File: config.mk
export PLATFORM = ihp-sg13g2
export DESIGN_NAME = im_loader
export DESIGN_NICKNAME = d
export VERILOG_FILES = /design/src/rtl/im_loader.sv
export SDC_FILE = /design/constraint.sdc
export NUM_CORES = 1
export LEC_CHECK = 0
export ABC_AREA = 1
export BUFFER_PORTS_ARGS = -buffer_cell sg13g2_buf_4
export CORE_MARGIN = 18
export CORE_UTILIZATION = 52
export CTS_BUF_LIST = sg13g2_buf_8
export DETAILED_ROUTE_END_ITERATION = 10
export GPL_ROUTABILITY_DRIVEN = 0
export GPL_TIMING_DRIVEN = 0
export HOLD_SLACK_MARGIN = 0.08
export PLACE_DENSITY = 0.79
export SLEW_MARGIN = 10
export SYNTH_ARGS = -nofsm -noshare
export SYNTH_HDL_FRONTEND = slang
export SYNTH_SLANG_ARGS = --single-unit
File: constraint.sdc
create_clock -name clk -period 1.3 [get_ports clk]
set_input_delay 0.195 -clock clk [delete_from_list [all_inputs] [get_ports clk]]
set_output_delay 0.195 -clock clk [all_outputs]
set_load 0.01 [all_outputs]
File: src/rtl/im_loader.sv
`default_nettype none
// ============================================================================
// Module      : im_loader
// Description : Boot-time instruction-memory writer. Consumes a byte stream
//               (16-bit big-endian word count, then 4 bytes per word, MSB
//               first), assembles 32-bit words and writes them to consecutive
//               word addresses starting at BASE_ADDR. Holds the CPU core in
//               reset via cpu_hold while a load is in progress.
// Ports       : clk       - system clock, rising edge
//               reset     - asynchronous active-low reset
//               start     - one-cycle pulse, begins a load (IDLE only)
//               in_valid  - in_data holds a byte
//               in_data   - stream byte
//               in_ready  - loader accepts a byte this cycle
//               im_we     - instruction-memory write strobe
//               im_addr   - word-aligned byte address of the write
//               im_wdata  - instruction word
//               cpu_hold  - keep core (PC/fetch) in reset
//               done      - one-cycle pulse at end of load
//               err       - sticky: last header count was illegal
// Revision    : 1.0 - initial release
// ============================================================================
module im_loader #(
    parameter logic [31:0] BASE_ADDR   = 32'h0000_3000,
    parameter int          DEPTH_WORDS = 2048
) (
    input  logic        clk,
    input  logic        reset,
    input  logic        start,
    input  logic        in_valid,
    input  logic [7:0]  in_data,
    output logic        in_ready,
    output logic        im_we,
    output logic [31:0] im_addr,
    output logic [31:0] im_wdata,
    output logic        cpu_hold,
    output logic        done,
    output logic        err
);

    typedef enum logic [2:0] {
        IDLE = 3'd0,
        HDR0 = 3'd1,
        HDR1 = 3'd2,
        DATA = 3'd3,
        DONE = 3'd4
    } state_t;

    state_t      state;
    state_t      next_state;

    logic [15:0] count;
    logic [15:0] word_idx;
    logic [1:0]  byte_idx;
    logic [23:0] shift;

    logic        accept;
    logic [15:0] hdr_count;
    logic        hdr_bad;
    logic        last_write;

    assign accept    = in_valid & in_ready;
    assign hdr_count = {count[15:8], in_data};
    assign hdr_bad   = (hdr_count == 16'd0) ||
                       ({1'b0, hdr_count} > 17'(DEPTH_WORDS));
    // word_idx has already advanced past the word being written, so it
    // equals count exactly during the write cycle of the final word.
    assign last_write = im_we && (word_idx == count);

    // ------------------------------------------------------------------
    // State register
    // ------------------------------------------------------------------
    always_ff @(posedge clk or negedge reset) begin
        if (!reset) begin
            state <= IDLE;
        end else begin
            state <= next_state;
        end
    end

    // ------------------------------------------------------------------
    // Next-state and state-decoded outputs
    // ------------------------------------------------------------------
    always_comb begin
        next_state = state;
        in_ready   = 1'b0;
        done       = 1'b0;
        cpu_hold   = 1'b1;
        unique case (state)
            IDLE: begin
                cpu_hold = 1'b0;
                if (start) next_state = HDR0;
            end
            HDR0: begin
                in_ready = 1'b1;
                if (accept) next_state = HDR1;
            end
            HDR1: begin
                in_ready = 1'b1;
                if (accept) next_state = hdr_bad ? DONE : DATA;
            end
            DATA: begin
                // Ready stays high through the write cycle to sustain one
                // byte per clock across word boundaries.
                in_ready = 1'b1;
                if (last_write) next_state = DONE;
            end
            DONE: begin
                done       = 1'b1;
                next_state = IDLE;
            end
            default: begin
                next_state = IDLE;
            end
        endcase
    end

    // ------------------------------------------------------------------
    // Datapath: header capture, word assembly, memory write
    // ------------------------------------------------------------------
    always_ff @(posedge clk or negedge reset) begin
        if (!reset) begin
            count    <= 16'd0;
            word_idx <= 16'd0;
            byte_idx <= 2'd0;
            shift    <= 24'd0;
            im_we    <= 1'b0;
            im_addr  <= 32'd0;
            im_wdata <= 32'd0;
            err      <= 1'b0;
        end else begin
            im_we <= 1'b0;

            if ((state == IDLE) && start) begin
                err      <= 1'b0;
                count    <= 16'd0;
                word_idx <= 16'd0;
                byte_idx <= 2'd0;
            end

            if (accept) begin
                unique case (state)
                    HDR0: begin
                        count[15:8] <= in_data;
                    end
                    HDR1: begin
                        count[7:0] <= in_data;
                        if (hdr_bad) err <= 1'b1;
                    end
                    DATA: begin
                        byte_idx <= byte_idx + 2'd1;
                        shift    <= {shift[15:0], in_data};
                        if (byte_idx == 2'd3) begin
                            im_we    <= 1'b1;
                            im_wdata <= {shift, in_data};
                            im_addr  <= BASE_ADDR + {14'd0, word_idx, 2'b00};
                            word_idx <= word_idx + 16'd1;
                        end
                    end
                    default: begin
                    end
                endcase
            end
        end
    end

endmodule
`default_nettype wire

==> metrics.md <==
| Metric | Value |
|---|---|
| FF-to-FF Start | state[2] |
| Register-to-Register Path Depth | 12 |
| Leak Pwr | roughly 0.43 uW |
| Mapped Cells | around 540 |
| Cts hold-fix bufs | 0 |
| Crit path max-delay cell type | dfrbpq_2 |
| Post-route worst setup slack | -0.172 ns |
| Endpoint class of the critical path | flip-flop |
| DRT Pass-1 Iters | 4 |
| Pwr dens | approximately 900 mW/mm^2 |
| Pint | a little under 8000 uW |
| Via count | ~4200 |
| Critical-path maximum fanout | 3 |
| Max-slew violation count | 0 |
| Final Cell Area | ~0.011 mm^2 |
| Clk_skew | between 0.007 and 0.008 ns |
| Most frequent cells in the layout | dfrbpq_1, inv_1, buf_4 |
| Setup-failing EPs final | 27 |
| CTS tree | done |
| DRC errors left | 0 |
| Routed wire length | 18000 um |
| Area growth syn-to-layout | 25.5% |
| Nature of the critical path startpoint | flip-flop |
| Total power | about 10000 uW |
| Comb pwr share | a little over a fifth |
| Beginning of the critical path | state[2] |
| Initial core utilization | around 53% |
| Synth Register Bits | around 110 |
| Largest stage delay, worst path | 0.19 ns |
| Seq pwr share | between 60% and 70% |
| Initial antenna violation count | 0 |
| Fmax | approximately 680 MHz |
| Filler cell count | between 800 and 900 |
| Clock Pin Slew Worst Setup and Hold Paths | roughly 0.030 ns |
| CP arrival | 1.59 ns |
| Syn Area/Cell | about 17 um^2 |
| Clock share of power | about 18% |
| Slew HR | between 90% and 100% |
| Vias in the first global route | 4403 |
| Number of port buffers | between 60 and 70 |
| GRT Overall Usage | 8.84% |
| Clock buffer count from CTS | 17 |
| Die Wd | 168 um |
| Fin crit period | between 1 and 1.5 ns |
| GRT overflow | 0 |
| Max cap viols | 0 |
| Reg2reg end | word_idx[9] |
| Placed Area | 0.0104 mm^2 |
| Hold Fails Final Rpt | 0 |
| Critical Path RT | about 1.4 ns |
| RSZ-0062 raised after global routing | yes |
| Bufs on Longest Clock Path | 2 |
| Failing checks | fanout limit, setup timing |
| Critical Path End | word_idx[9] |
| Buf/Inv on CP | 5 |
| Worst skew pair latency | between 0.2 and 0.25 ns |
| Most common cell after layout, fill and taps aside | dfrbpq_1 |
| I/O Pins | 81 |
| Classification of the worst-slack hold path | in2reg |
| Largest net degree at the start of global routing | 17 |
| Yosys cell types | 24 |
| DR WL/cell | around 25 um |
| Hpwl dp | about 14000 um |
| Num Clock Sinks | ~110 |
| Diodes inserted | 0 |
| Max VDD drop | between 0.015 and 0.02 V |
| CP Cell Sequence | inv_2 > nand3_1 > nor3_2 > buf_8 > buf_16 > nand3_1 > nor3_2 > nand3_1 > buf_2 > nor3_2 > buf_1 > a21oi_2 |
| Vias per std cell | roughly 5.9 |
| # rows | 34 |
| Critical path depth in cells | 12 |
| H-Tree Depth | 4 |
| Pin slew with the least headroom to its limit | ~0.24 ns |
| Routed Antenna Nets | 0 |
| First DRT Iteration DRCs | 270 |
| Clock root cell | buf_8 |
| Max-fanout violation count | 1 |
| Share of layout cells above drive strength 1 | 19.0% |
| Die Area | 0.0281 mm^2 |
| Num tapcells | 0 |
| Chip Height | 168 um |
| First-pass GRT wire length | roughly 29000 um |
| Core Area | around 0.017 mm^2 |
| NetSw | between 2000 and 2500 uW |
| Nets@finish | 711 |
| Yosys warns | 1 |
| Switching Share | 21.9% |
| Seq/Total Area, Yosys | approximately three fifths |
| Setup CP Type | reg2reg |
| Status | complete, but fails checks |
| Worst R2R Setup Slack | -0.17 ns |
| Netlist Area Pre-Place | between 0.009 and 0.01 mm^2 |
| Final worst-path cycle share | 113% |
| Delay-heaviest family, CP | simple AND/OR/NAND/NOR gates |
tightest hold or removal path: cells and delay by family:
family / cells / cell delay, ns
and+or+nand+nor: 1 / 0.04
AOI/OAI and AO/OA: 1 / 0.04
buffers and inverters: 1 / 0.06
registers in the layout, summed over array words and instances, names as in the netlist:
register and flops:
shift 24, state 3, word_idx 16, im_addr 17, count 16, byte_idx 2
im_we 1, err 1, im_wdata 32
power groups by stage:
stage	Clock (uW)	Sequential, uW	Combinational [uW]
3_5_place_dp	0	6190	2010
6_report	1830	6150	2140
2_1_floorplan	0	6230	731
5_1_grt	1990	6220	2350
4_1_cts	1860	6150	2130
3_3_place_gp	0	6170	1910
Yosys cell counts:
library cell | count | share of area [%]
a21o_1 | 3 | 0.42
a21oi_1 | 59 | 5.9
a22oi_1 | 2 | 0.24
buf_1 | 39 | 3.1
buf_8 | 1 | 0.26
dfrbpq_1 | 112 | 61
inv_1 | 69 | 4.2
inv_2 | 1 | 0.081
mux2_1 | 2 | 0.40
nand2_1 | 52 | 4.2
nand2b_1 | 7 | 0.71
nand3_1 | 34 | 3.4
nand3b_1 | 2 | 0.28
nand4_1 | 3 | 0.36
nor2_1 | 63 | 5.1
nor2_2 | 1 | 0.12
nor2b_1 | 3 | 0.30
nor3_1 | 10 | 1.0
nor3_2 | 3 | 0.54
nor4_1 | 4 | 0.48
o21ai_1 | 60 | 6.0
tielo | 1 | 0.081
xnor2_1 | 8 | 1.3
xor2_1 | 3 | 0.48
layout make-up:
type | instances | area, um^2 | share of cell area (%)
flip-flops and latches | 112 | 5490 | 48.6
multi-input cells | 319 | 2880 | 25.5
clock inverters | 15 | 81.6 | 0.722
inverters | 70 | 390 | 3.45
plain buffers | 39 | 328 | 2.91
clock buffers | 17 | 401 | 3.55
repair buffers | 125 | 1620 | 14.3
tie cells | 15 | 109 | 0.963
what timing repair did:
item / CTS / global route
setup buffers: 16 / 6
endpoints found under the setup margin: 82 / 92
cloned: 0 / 0
resized for setup: 47 / 27
pin swaps: 9 / 7
layer usage:
layer / track usage, % / routed length (um)
Metal2: 22.3 / 9090
Metal4: 0.130 / 713
Metal5: 0 / 0
Metal3: 14.0 / 8180
logic make-up (layout without fill, tap and decap cells):
logic type / Yosys count / count (layout) / share of synthesized area, %
other cells: 1 / 15 / 0.0806
simple gates: 182 / 182 / 16.5
buf+inv: 110 / 266 / 7.66
mux: 2 / 2 / 0.403
compound gates: 124 / 124 / 12.7
flops: 112 / 112 / 60.9
xor+xnor: 11 / 11 / 1.77
stage by stage:
stage                     util [%]  TNS, ns  instances  hold slack [ns]  setup slack [ns]
after floorplan                  -   -0.123        556            0.265           -0.0492
after global placement        59.7    -1.70        621            0.276            -0.254
after detailed placement      61.5   -11.56        663            0.275            -0.528
after CTS                     66.3    -3.07        711            0.126            -0.208
after global routing          67.1    -5.22        712            0.122            -0.249
final                         67.1    -1.90        712            0.133            -0.172
how the worst min path moves through the flow:
stage	from	end	slack, ns	cells past startpoint
2_1_floorplan	byte_idx[1]	byte_idx[1]	0.26	2
3_3_place_gp	shift[11]	shift[19]	0.28	2
3_5_place_dp	shift[14]	shift[22]	0.27	2
4_1_cts	in_data[4]	shift[4]	0.13	3
5_1_grt	in_data[0]	shift[0]	0.12	3
6_report	in_data[4]	shift[4]	0.13	3
Note: power is estimated with default switching activity, not from simulation.
